### src/rtl/ifetch_pkg.sv
// Shared types and constants for the instruction-fetch front end.
package ifetch_pkg;

    typedef enum logic [1:0] {
        IDLE  = 2'd0,
        FETCH = 2'd1,
        FULL  = 2'd2,
        FAULT = 2'd3
    } state_t;

    typedef struct packed {
        logic        filled;
        logic [63:0] pc;
        logic [31:0] instr;
    } entry_t;

    localparam int unsigned INSTR_BYTES = 4;

endpackage

### src/rtl/ifetch_queue.sv
// In-order prefetch buffer: slots are allocated at request time, filled in
// response order and popped from the head; flush empties everything.
module ifetch_queue
    import ifetch_pkg::*;
#(
    parameter int unsigned DEPTH = 4,
    parameter int unsigned PTR_W = $clog2(DEPTH),
    parameter int unsigned CNT_W = PTR_W + 1
) (
    input  logic             clk,
    input  logic             rst,
    input  logic             flush_i,
    input  logic             alloc_i,
    input  logic [63:0]      alloc_pc_i,
    input  logic             fill_i,
    input  logic [31:0]      fill_instr_i,
    input  logic             pop_i,
    output entry_t           head_o,
    output logic [CNT_W-1:0] count_next_o
);

    entry_t             slots_q [DEPTH];
    entry_t             slots_d [DEPTH];
    logic [PTR_W-1:0]   alloc_ptr_q, alloc_ptr_d;
    logic [PTR_W-1:0]   fill_ptr_q, fill_ptr_d;
    logic [PTR_W-1:0]   head_ptr_q, head_ptr_d;
    logic [CNT_W-1:0]   count_q, count_d;

    always_comb begin
        slots_d     = slots_q;
        alloc_ptr_d = alloc_ptr_q;
        fill_ptr_d  = fill_ptr_q;
        head_ptr_d  = head_ptr_q;
        count_d     = count_q;
        if (flush_i) begin
            for (int i = 0; i < DEPTH; i++) begin
                slots_d[i] = '0;
            end
            alloc_ptr_d = '0;
            fill_ptr_d  = '0;
            head_ptr_d  = '0;
            count_d     = '0;
        end else begin
            // A popped slot is cleared so a stale filled bit never reappears
            // when the head pointer wraps onto it.
            if (pop_i) begin
                slots_d[head_ptr_q] = '0;
                head_ptr_d          = head_ptr_q + PTR_W'(1);
            end
            if (alloc_i) begin
                slots_d[alloc_ptr_q] = '{filled: 1'b0, pc: alloc_pc_i, instr: 32'h0};
                alloc_ptr_d          = alloc_ptr_q + PTR_W'(1);
            end
            if (fill_i) begin
                slots_d[fill_ptr_q].filled = 1'b1;
                slots_d[fill_ptr_q].instr  = fill_instr_i;
                fill_ptr_d                 = fill_ptr_q + PTR_W'(1);
            end
            count_d = count_q + CNT_W'(alloc_i) - CNT_W'(pop_i);
        end
    end

    always_ff @(posedge clk) begin
        if (rst) begin
            for (int i = 0; i < DEPTH; i++) begin
                slots_q[i] <= '0;
            end
            alloc_ptr_q <= '0;
            fill_ptr_q  <= '0;
            head_ptr_q  <= '0;
            count_q     <= '0;
        end else begin
            for (int i = 0; i < DEPTH; i++) begin
                slots_q[i] <= slots_d[i];
            end
            alloc_ptr_q <= alloc_ptr_d;
            fill_ptr_q  <= fill_ptr_d;
            head_ptr_q  <= head_ptr_d;
            count_q     <= count_d;
        end
    end

    assign head_o       = slots_q[head_ptr_q];
    assign count_next_o = count_d;

endmodule

### src/rtl/ifetch_prefetch.sv
// Instruction-fetch front end: fetch PC, request credits and redirect handling.
// Optional misaligned-redirect fault is enabled with IFETCH_MISALIGN_FAULT_EN.
module ifetch_prefetch
    import ifetch_pkg::*;
#(
    parameter int unsigned DEPTH    = 4,
    parameter logic [63:0] RESET_PC = 64'h0000_0000_0000_0000,
    parameter int unsigned PTR_W    = $clog2(DEPTH)
) (
    input  logic        clk,
    input  logic        rst,
    input  logic        redirect_valid,
    input  logic [63:0] redirect_pc,
    output logic        imem_req,
    output logic [63:0] imem_addr,
    input  logic        imem_gnt,
    input  logic        imem_rvalid,
    input  logic [31:0] imem_rdata,
    output logic        out_valid,
    input  logic        out_ready,
    output logic [63:0] out_pc,
    output logic [31:0] out_instr,
    output logic        fetch_fault
);

    localparam int unsigned      CNT_W   = PTR_W + 1;
    localparam logic [CNT_W-1:0] DEPTH_C = CNT_W'(DEPTH);

    state_t           state_q, state_d;
    logic [63:0]      fetch_pc_q, fetch_pc_d;
    logic [CNT_W-1:0] inflight_q, inflight_d;
    logic [CNT_W-1:0] drop_cnt_q, drop_cnt_d;
    logic [CNT_W-1:0] q_count_next;
    logic [CNT_W-1:0] occ_d;
    entry_t           head;
    logic             issue, alloc, rsp_ok, rsp_fill, rsp_drop, pop;
    logic             redir_bad;
    logic [63:0]      redir_tgt;
    logic             unused_redir_lsb;

    assign redir_tgt        = {redirect_pc[63:2], 2'b00};
    assign unused_redir_lsb = ^redirect_pc[1:0];

`ifdef IFETCH_MISALIGN_FAULT_EN
    assign redir_bad   = redirect_valid & redirect_pc[1];
    assign fetch_fault = (state_q == FAULT);
`else
    assign redir_bad   = 1'b0;
    assign fetch_fault = 1'b0;
`endif

    assign issue    = imem_req & imem_gnt;
    assign rsp_ok   = imem_rvalid & (inflight_q != '0);
    assign rsp_drop = rsp_ok & (drop_cnt_q != '0);
    // A redirect flushes the queue, so nothing from this cycle may land in it.
    assign alloc    = issue & ~redirect_valid;
    assign rsp_fill = rsp_ok & (drop_cnt_q == '0) & ~redirect_valid;
    assign pop      = head.filled & out_ready & ~redirect_valid;

    assign inflight_d = inflight_q + CNT_W'(issue) - CNT_W'(rsp_ok);
    assign drop_cnt_d = redirect_valid ? inflight_d : (drop_cnt_q - CNT_W'(rsp_drop));
    // Credits: allocated slots plus responses still owed to the drop counter.
    assign occ_d      = q_count_next + drop_cnt_d;

    always_comb begin
        state_d  = state_q;
        imem_req = 1'b0;
        case (state_q)
            IDLE:        state_d = FETCH;
            FETCH: begin
                imem_req = 1'b1;
                state_d  = (occ_d >= DEPTH_C) ? FULL : FETCH;
            end
            FULL:        state_d = (occ_d >= DEPTH_C) ? FULL : FETCH;
            FAULT:       state_d = FAULT;
            default:     state_d = IDLE;
        endcase
        if (redirect_valid) begin
            if (redir_bad) begin
                state_d = FAULT;
            end else begin
                state_d = (occ_d >= DEPTH_C) ? FULL : FETCH;
            end
        end
    end

    always_comb begin
        fetch_pc_d = fetch_pc_q;
        if (redirect_valid) begin
            if (!redir_bad) begin
                fetch_pc_d = redir_tgt;
            end
        end else if (issue) begin
            fetch_pc_d = fetch_pc_q + 64'(INSTR_BYTES);
        end
    end

    always_ff @(posedge clk) begin
        if (rst) begin
            state_q    <= IDLE;
            fetch_pc_q <= RESET_PC;
            inflight_q <= '0;
            drop_cnt_q <= '0;
        end else begin
            state_q    <= state_d;
            fetch_pc_q <= fetch_pc_d;
            inflight_q <= inflight_d;
            drop_cnt_q <= drop_cnt_d;
        end
    end

    ifetch_queue #(
        .DEPTH (DEPTH),
        .PTR_W (PTR_W)
    ) u_queue (
        .clk          (clk),
        .rst          (rst),
        .flush_i      (redirect_valid),
        .alloc_i      (alloc),
        .alloc_pc_i   (fetch_pc_q),
        .fill_i       (rsp_fill),
        .fill_instr_i (imem_rdata),
        .pop_i        (pop),
        .head_o       (head),
        .count_next_o (q_count_next)
    );

    assign imem_addr = fetch_pc_q;
    assign out_valid = head.filled;
    assign out_pc    = head.pc;
    assign out_instr = head.instr;

    // A response with nothing outstanding is a memory protocol error.
    rsp_without_req_a: assert property (@(posedge clk) disable iff (rst)
        imem_rvalid |-> (inflight_q != '0));

endmodule

### config.mk
export PLATFORM = ihp-sg13g2
export DESIGN_NAME = ifetch_prefetch
export DESIGN_NICKNAME = d
export VERILOG_FILES = /design/src/rtl/ifetch_pkg.sv /design/src/rtl/ifetch_queue.sv /design/src/rtl/ifetch_prefetch.sv
export SDC_FILE = /design/constraint.sdc
export NUM_CORES = 1
export LEC_CHECK = 0
export BUFFER_PORTS_ARGS = -buffer_cell sg13g2_buf_2
export CORE_MARGIN = 20
export CORE_UTILIZATION = 50
export CTS_CLUSTER_DIAMETER = 30
export DETAILED_ROUTE_END_ITERATION = 7
export GPL_ROUTABILITY_DRIVEN = 0
export PLACE_DENSITY = 0.72
export SYNTH_ARGS = -nofsm -noshare
export SYNTH_HDL_FRONTEND = slang
export SYNTH_SLANG_ARGS = --single-unit
export TNS_END_PERCENT = 100
### constraint.sdc
create_clock -name clk -period 3 [get_ports clk]
set_input_delay 0 -clock clk [delete_from_list [all_inputs] [get_ports clk]]
set_output_delay 0 -clock clk [all_outputs]
set_load 0.02 [all_outputs]
==> results.ini, run 1 <==
[cells_and_area]
fin_util_pct = 70.7
syn2layout_area_growth_pct = 39.2
nFillCells = 3365
multi_input_area_mm2 = 0.0161
fin_nets = 3346
seqCellArea_mm2 = 0.0229
drive_above_1_share_pct = 14.8
num_antenna_cells = 0

[clock_tree]
cts_resized = 0
path_clk_slew_ns = 0.02
cts_buffers = 174
cts_max_path_buffers = 4
cts_root_buf = buf_16
cts_tree = done
clock-sinks = 467
insertion_delay_ns = 0.39
htree_levels = 5

[floorplanning]
start_util_pct = 50.8
die_h_um = 327
num_rows = 75
design.die.area_mm2 = 0.107
io-pin-count = 265
taps = 0
fp.dieW_um = 327
core_mm2 = 0.0814

[logic_synthesis]
synth_cells = 2228
synth_most_common_cell = dfrbpq_1
seq_area_frac_synth_pct = 55.4
yosys-top-cells-count = 467 x dfrbpq_1, 343 x nor2_1, 264 x buf_1
synth_cell_types = 34
yosysWarnings = 1
yosys_most_used_dff = dfrbpq_1
netlist_top_cells_area = dfrbpq_1 55%, mux4_1 8.9%, a22oi_1 6.5%
ys_ff_latch = 467
syn_avg_cell_area_um2 = 18.5
yosysTopAreaCellShare_pct = 55.4
netlist_area_mm2 = 0.0413
yosysTopAreaCell = dfrbpq_1

[setup_path]
crit_path_start_kind = flop
critPathRequiredTime_ns = 3.26
worstPathMaxFanout = 5
ff2ff_path_depth = 10
critPathCaptureType = flop
critPathKind = flop to flop
cp.arrival_ns = 2.85

[routing]
drc_errors = 0
via_per_inst = 6.26
first_pass_iters = 5
antenna_left = 0
wirelength_um = 105000
initialDrtViolationCount = 1338
wl_per_cell_um = 31.6
vias = 20800

[sta]
finClkSkew_ns = 0.0110
setup_ws_ns = 0.407
fin_crit_sh_pct = 86.4
rsz0062_at_grt = false
fin_crit_ns = 2.59
setup_viol = 0
maxSlewHeadroom_pct = 74.4
worstMarginPinSlew_ns = 0.642
fmax_ghz = 0.386
holdWs_ns = 0.0837
hold_violations = 0
final.setup.tns_ns = 0
maxSlewViolCount = 0
drv_fanout = 1

[grt]
first_global_vias = 21000
grt_antenna_before_repair = 0
grt_pass1_wl_um = 159000
grt_max_degree = 17
grt_use_total_pct = 12.6
grt_overflow = 0

[status]
violations = fanout limit
status = finished, violations left

[placement]
dp_hpwl_um = 72800
dp_slack_ns = 0.576
port_buffers = 259

[power_and_ir_drop]
leakage_nw = 1990
powerDensity_mw_per_mm2 = 372
total_power_mw = 21.4
ir_drop_v = 0.00672

[job]
maxCapViolCount = 0

[worst_hold_path]
hold_path.class = input port to flop
whs_path_depth = 5

[cell families after synthesis]
logic type | Yosys count | share of synthesized area, %
xor+xnor | 72 | 2.53
simple gates | 798 | 15.6
mux | 105 | 9.25
flops | 467 | 55.4
buf+inv | 311 | 5.67
compound gates | 473 | 11.5
other cells | 2 | 0.0351
[metal layers]
metal   routed length [um]  global-route usage [%]  up-vias
Metal5                 192                  0.0732        -
Metal3               43300                    18.6      853
Metal1                   -                       -     9990
Metal4                6100                   0.639        6
Metal2               55300                    32.5     9943
[area by class of cell]
class                   instances  share of cell area, %
tie cells                     470                   5.93
flip-flops and latches        467                   39.8
multi-input cells            1448                   28.0
clock inverters                57                  0.653
repair buffers                663                   10.8
clock buffers                 194                   14.7
inverters                      20                  0.189
[cells in the final DEF, fill, tap and decap left out, types with 103 or more instances in the layout]
master	instances
nand2_1	192
dfrbpq_1	467
tiehi	467
buf_16	178
nor2_1	343
nand3_1	145
dlygate4sd3_1	103
buf_2	262
a22oi_1	248
buf_1	298
a21oi_1	187
[flip-flops by register name, summed over array words and instances (netlist names)]
signal               cells
imem_addr               62
state_q                  2
inflight_q               3
u_queue.slots_q        388
u_queue.head_ptr_q       2
u_queue.fill_ptr_q       2
drop_cnt_q               3
u_queue.count_q          3
u_queue.alloc_ptr_q      2
[worst paths after layout]
kind | start | to | slack (ns)
hold / removal | out_ready | u_queue.head_ptr_q[0] | 0.08
setup / recovery | state_q[0] | imem_addr[24] | 0.41
hold reg to reg | u_queue.slots_q[226] | u_queue.slots_q[226] | 0.28
setup reg to reg | state_q[0] | imem_addr[24] | 0.41
[worst max-delay path, stage by stage (launching register included)]
cell and delay, ns:
dfrbpq_1 0.23, nand3b_1 0.33, nor4_2 0.25, buf_1 0.20
nand4_1 0.30, nor3_1 0.33, nand3_1 0.17, xnor2_1 0.13
nor2_1 0.09, nor3_1 0.06, dlygate4sd3_1 0.38
[repair_timing]
| action | 4_1_cts | 5_1_grt |
|---|---|---|
| endpoints found under the hold margin | 192 | 0 |
| setup buffers | 0 | 0 |
| hold buffers | 103 | 0 |
[stage by stage]
stage	instance area [um^2]	cells
global placement	47000	2965
finish	57500	3319
CTS	57500	3319
global route	57500	3319
detailed placement	47000	2965
floorplan	44700	2696
[report_power, final]
part	switching, mW	internal [mW]
Combinational	0.416	0.244
Clock	3.06	9.07
Sequential	0.0750	8.53
Total	3.56	17.8
(Power assumes the default switching activity.)
==> run 2: changes to the inputs <==
PLACE_DENSITY = unset   (was 0.72)
PLACE_DENSITY_LB_ADDON = 0.2   (was unset)
==> run 2 against run 1 <==
  * Sequential share of layout area increased by 0.082 points
  * Clock power barely moved
  * Critical path type is now flop to primary output
  * Die area is the same
  * Sequential power about the same
  * Routed wire length fell by 3.2%
  * Register-to-register slack gained 0.15 ns
  * Highest routed layer is now Metal4
  * Hold slack lost 0.057 ns
  * The flow still finishes with violations (fanout limit)
  * Critical endpoint is now out_pc[28]
==> results.ini, run 2 (synthesized netlist as in run 1, its figures left out) <==
[clock_tree]
postCtsHoldBufs = 100  ; was 103
cts_root_buf = buf_16  ; unchanged
cts_setup_buffers = 0  ; unchanged
htree_levels = 5  ; unchanged
insertion_delay_ns = 0.38  ; was 0.39 ns
clock-sinks = 467  ; unchanged
cts_tree = done  ; unchanged
path_clk_slew_ns = 0.02  ; about the same
cts_resized = 0  ; unchanged
cts_buffers = 177  ; was 174
cts_max_path_buffers = 4  ; unchanged

[floorplanning]
fp.dieW_um = 327  ; unchanged
start_util_pct = 50.8  ; unchanged
num_rows = 75  ; unchanged
die_h_um = 327  ; unchanged
io-pin-count = 265  ; unchanged
core_mm2 = 0.0814  ; unchanged
design.die.area_mm2 = 0.107  ; unchanged
taps = 0  ; unchanged

[sta]
hold_violations = 0  ; unchanged
rsz0062_at_grt = false  ; unchanged
finClkSkew_ns = 0.00830  ; was 0.0110 ns
worstMarginPinSlew_ns = 0.541  ; was 0.642 ns
final.setup.tns_ns = 0  ; unchanged
maxSlewViolCount = 0  ; unchanged
holdWs_ns = 0.0264  ; was 0.0837 ns
fin_crit_ns = 2.47  ; was 2.59 ns
fmax_ghz = 0.405  ; was 0.386 GHz
maxSlewHeadroom_pct = 78.4  ; was 74.4%
fin_crit_sh_pct = 82.3  ; was 86.4%
drv_fanout = 1  ; unchanged
setup_viol = 0  ; unchanged

[grt]
grt_use_total_pct = 12.1  ; was 12.6%
first_global_vias = 20500  ; was 21000
grt_max_degree = 17  ; unchanged
grt_overflow = 0  ; unchanged
grt_pass1_wl_um = 152000  ; was 159000 um
grt_antenna_before_repair = 0  ; unchanged

[routing]
antenna_left = 0  ; unchanged
wl_per_cell_um = 30.6  ; was 31.6 um
first_pass_iters = 5  ; unchanged
wl_metal4_um = 4920  ; was 6100 um
vias = 19900  ; was 20800
wl_metal3_um = 43200  ; was 43300 um
wirelength_um = 102000  ; was 105000 um
initialDrtViolationCount = 1108  ; was 1338
via_per_inst = 6.01  ; was 6.26
drc_errors = 0  ; unchanged
drt-metal2-wl_um = 53500  ; was 55300 um

[setup_path]
crit_slowest_cell = buf_1  ; was dlygate4sd3_1
path_delay_family = buffers and inverters  ; was simple AND/OR/NAND/NOR gates
crit_chain = buf_2 -> buf_1 -> buf_1 -> buf_1 -> mux4_1 -> buf_2  ; was nand3b_1 -> nor4_2 -> buf_1 -> nand4_1 -> nor3_1 -> nand3_1 -> xnor2_1 -> nor2_1 -> nor3_1 -> dlygate4sd3_1
cp.arrival_ns = 2.47  ; was 2.85 ns
critPathKind = flop to primary output  ; was flop to flop
worstPathMaxFanout = 8  ; was 5
max_stage_delay_ns = 0.42  ; was 0.38 ns
worst-path-buf-inv = 5  ; was 2
crit_top_cell = buf_1  ; was nor3_1
critPathRequiredTime_ns = 3.00  ; was 3.26 ns
critPathCaptureType = primary output  ; was flop
crit_path_start_kind = flop  ; unchanged

[cells_and_area]
fin_util_pct = 70.6  ; was 70.7%
layout_common_cells = 467 x dfrbpq_1, 467 x tiehi, 343 x nor2_1  ; unchanged
drive_above_1_share_pct = 14.9  ; was 14.8%
fin_nets = 3344  ; was 3346
largest-register = u_queue.slots_q  ; unchanged
syn2layout_area_growth_pct = 38.9  ; was 39.2%
largest_reg_flops = 388  ; unchanged
num_antenna_cells = 0  ; unchanged

[status]
violations = fanout limit  ; unchanged
status = finished, violations left  ; unchanged

[placement]
dp_hpwl_um = 73300  ; was 72800 um
port_buffers = 259  ; unchanged

[power_and_ir_drop]
ir_drop_v = 0.0117  ; was 0.00672 V
powerDensity_mw_per_mm2 = 370  ; was 372 mW/mm^2
leakage_nw = 1970  ; was 1990 nW
total_power_mw = 21.2  ; was 21.4 mW

[worst_hold_path]
hold_path.class = input port to flop  ; unchanged

[job]
maxCapViolCount = 0  ; unchanged

==> run 2: cell count changes in the layout (fill, tap and decap cells not counted) <==
cell           previous run  this run
inv_2                    27        29
dlygate4sd3_1           103       100
inv_4                     3         4
inv_1                    47        52
buf_1                   298       291
buf_8                    16        13
buf_2                   262       267
buf_16                  178       177
==> run 2: path summary, 6_finish.rpt <==
kind / depth (start not counted) / startpoint / to / slack [ns]
worst max-delay path: 6 / u_queue.head_ptr_q[1] / out_pc[28] / 0.53
worst min register to register: 1 / u_queue.slots_q[129] / u_queue.slots_q[129] / 0.28
worst min-delay path: 4 / redirect_valid / u_queue.slots_q[39] / 0.03
worst max register to register: 9 / imem_addr[14] / imem_addr[26] / 0.56
==> run 2: report_power, final <==
part	switching [mW]	internal, mW	total, mW
sequential	0.0743	8.53	8.60
combinational	0.406	0.241	0.647
clock	3.02	8.96	12.0
total	3.50	17.7	21.2
==> run 2: per-layer routing <==
layer   GRT usage [%]  part of all wire [%]
Metal5              0                     0
Metal4          0.889                   4.8
Metal3           18.4                    42
Metal2           30.3                    53
==> run 2: tightest hold or removal path, stage by stage <==
cell and delay, ns:
buf_2 0.10, nor4_1 0.11, a22oi_1 0.11, nor2_1 0.05
==> run 2: area by class of cell <==
class	instances	area, um^2
fill	3514	24000
multi-input combinational	1448	16100
clock buffer	190	8340
inverter	20	109
timing repair buffer	658	6170
tie	470	3410
clock inverter	65	428
sequential	467	22900
==> run 2: metrics by stage <==
step	setup slack (ns)	cell area, um^2	std cells
2_1_floorplan	1.20	44700	2696
3_3_place_gp	0.671	47000	2963
3_5_place_dp	0.635	47000	2963
4_1_cts	0.468	57400	3318
5_1_grt	0.274	57400	3318
6_report	0.530	57400	3318
==> run 3: changes to the inputs <==
clock period = 2.6 ns   (was 3 ns; I/O delays follow)
==> run 3 against run 2 <==
  * The run still ends with fanout limit unresolved
  * Critical path depth did not move
  * Register-to-register slack worse by 0.23 ns
  * Final cell count is 0.78% higher
  * Non-clock buffer count is 16 higher
  * Power up 19%
  * First-iteration DRC count increased by 11%
  * Count of clock-buffer cells in the layout up 10
  * Flip-flop and latch count stayed put
==> results.ini, run 3 (synthesized netlist as in run 1, its figures left out) <==
[status]
status = finished, violations left  ; unchanged
violations = fanout limit  ; unchanged

[routing]
wl_metal4_um = 4320  ; was 4920 um
drt-metal2-wl_um = 56300  ; was 53500 um
first_pass_iters = 5  ; unchanged
via_per_inst = 6.08  ; was 6.01
wirelength_um = 105000  ; was 102000 um
wl_per_cell_um = 31.3  ; was 30.6 um
drc_errors = 0  ; unchanged
vias = 20300  ; was 19900
initialDrtViolationCount = 1233  ; was 1108
wl_metal3_um = 43900  ; was 43200 um
antenna_left = 0  ; unchanged

[sta]
fin_crit_ns = 2.31
finClkSkew_ns = 0.0162  ; was 0.00830 ns
fmax_ghz = 0.433
fin_crit_sh_pct = 88.8
hold_violations = 0  ; unchanged
final.setup.tns_ns = 0  ; unchanged
maxSlewViolCount = 0  ; unchanged
worstMarginPinSlew_ns = 0.531  ; was 0.541 ns
rsz0062_at_grt = false  ; unchanged
maxSlewHeadroom_pct = 78.8  ; was 78.4%
drv_fanout = 1  ; unchanged
setup_viol = 0  ; unchanged

[grt]
grt_max_degree = 17  ; unchanged
grt_antenna_before_repair = 0  ; unchanged
grt_overflow = 0  ; unchanged
grt_use_total_pct = 12.5  ; was 12.1%
grt_pass1_wl_um = 158000  ; was 152000 um
first_global_vias = 20700  ; was 20500

[placement]
port_buffers = 259  ; unchanged
dp_hpwl_um = 73700  ; was 73300 um
dp_cells = 2973  ; was 2963
dpl_cell_area_mm2 = 0.0471  ; was 0.0470 mm^2

[clock_tree]
cts_tree = done  ; unchanged
cts_root_buf = buf_16  ; unchanged
htree_levels = 5  ; unchanged
insertion_delay_ns = 0.40  ; was 0.38 ns
cts_buffers = 182  ; was 177
cts_max_path_buffers = 4  ; unchanged
path_clk_slew_ns = 0.02  ; about the same
clock-sinks = 467  ; unchanged

[power_and_ir_drop]
leakage_nw = 1950  ; was 1970 nW
ir_drop_v = 0.00853  ; was 0.0117 V
switching_share_pct = 16.6  ; was 16.5%
seqPwrFrac_pct = 39.3  ; was 40.5%
pwr-share-comb_pct = 3.0  ; about the same
powerDensity_mw_per_mm2 = 435  ; was 370 mW/mm^2
power.net_switching_mw = 4.20  ; was 3.50 mW
clkPwrFrac_pct = 57.7  ; was 56.4%
intPower_mw = 21.0  ; was 17.7 mW

[setup_path]
critPathCaptureType = primary output  ; unchanged
crit_top_cell = buf_1  ; unchanged
cp.arrival_ns = 2.31  ; was 2.47 ns
worstPathMaxFanout = 8  ; unchanged
crit_path_start_kind = flop  ; unchanged
crit_chain = buf_1 -> buf_1 -> buf_1 -> buf_1 -> mux4_1 -> buf_2  ; was buf_2 -> buf_1 -> buf_1 -> buf_1 -> mux4_1 -> buf_2
crit_slowest_cell = buf_1  ; unchanged
critPathKind = flop to primary output  ; unchanged
ff2ff_path_depth = 11  ; was 9
critPathRequiredTime_ns = 2.60  ; was 3.00 ns
max_stage_delay_ns = 0.37  ; was 0.42 ns

[cells_and_area]
fin_util_pct = 71.4  ; was 70.6%
drive_above_1_share_pct = 15.6  ; was 14.9%
fin_cells = 3344  ; was 3318
num_antenna_cells = 0  ; unchanged
layout_common_cells = 467 x dfrbpq_1, 467 x tiehi, 343 x nor2_1  ; unchanged
design_area_mm2 = 0.0581  ; was 0.0574 mm^2
largest-register = u_queue.slots_q  ; unchanged
fin_nets = 3365  ; was 3344
nFillCells = 3442  ; was 3514
largest_reg_flops = 388  ; unchanged
syn2layout_area_growth_pct = 40.5  ; was 38.9%

[floorplanning]
start_util_pct = 50.8  ; unchanged
fp.dieW_um = 327  ; unchanged
core_mm2 = 0.0814  ; unchanged
num_rows = 75  ; unchanged
taps = 0  ; unchanged
design.die.area_mm2 = 0.107  ; unchanged
io-pin-count = 265  ; unchanged
die_h_um = 327  ; unchanged

[worst_hold_path]
hold_path.class = input port to flop  ; unchanged
whs_path_depth = 5  ; was 4

[job]
maxCapViolCount = 0  ; unchanged

==> run 3: changes by cell type in the layout (fill, tap and decap cells not counted) <==
cell           delta
buf_4             +2
dlygate4sd3_1     +3
buf_2            +14
buf_16           +11
inv_2             -2
buf_1             -3
buf_8             -1
inv_1             +2
==> run 3: area by class of cell <==
| cell class | instances | area [um^2] | area share [%] |
|---|---|---|---|
| sequential | 467 | 22900 | 39.4 |
| multi-input combinational | 1448 | 16100 | 27.7 |
| clock buffer | 200 | 8810 | 15.2 |
| timing repair buffer | 674 | 6350 | 10.9 |
| tie | 470 | 3410 | 5.87 |
| clock inverter | 65 | 425 | 0.731 |
| inverter | 20 | 109 | 0.187 |
==> run 3: metrics by stage <==
stage | setup WS, ns | power, mW | hold slack (ns)
after global placement | 0.449 | 10.6 | 0.183
after CTS | 0.0927 | 25.2 | 0.00742
after global routing | 0.119 | 25.7 | 0.0245
final | 0.291 | 25.2 | 0.0554
after floorplan | 0.805 | 10.4 | 0.106
after detailed placement | 0.406 | 10.6 | 0.179
==> run 3: power by group through the flow <==
stage | combinational [mW] | sequential, mW | clock [mW]
global placement | 0.624 | 9.99 | 0
global route | 0.827 | 9.93 | 15.0
floorplan | 0.399 | 9.96 | 0
CTS | 0.732 | 9.93 | 14.6
finish | 0.758 | 9.93 | 14.6
detailed placement | 0.628 | 9.99 | 0
==> run 3: layer usage <==
metal / GRT usage [%] / share of wire (%) / vias up
Metal5: 0 / 0.043 / -
Metal3: 19.0 / 42 / 622
Metal1: - / - / 10000
Metal4: 0.206 / 4.1 / 10
Metal2: 32.4 / 54 / 9658
==> run 3: critical path: cells and delay by family (launching register included) <==
family                 cells  cell delay, ns
buffers and inverters      5            1.37
DFF                        1            0.25
muxes                      1            0.30
==> run 3: timing repair <==
action,in CTS,in global routing
endpoints found under the setup margin,0,2
gates resized for setup,0,1
hold buffers,103,0
setup buffers,0,3
hold endpoints to repair,191,0
==> run 3: path summary, 6_finish.rpt <==
check	from	to	slack (ns)
setup reg to reg	imem_addr[14]	imem_addr[30]	0.33
hold reg to reg	u_queue.slots_q[32]	u_queue.slots_q[32]	0.28
hold / removal	out_ready	u_queue.head_ptr_q[0]	0.06
setup / recovery	u_queue.head_ptr_q[1]	out_instr[1]	0.29
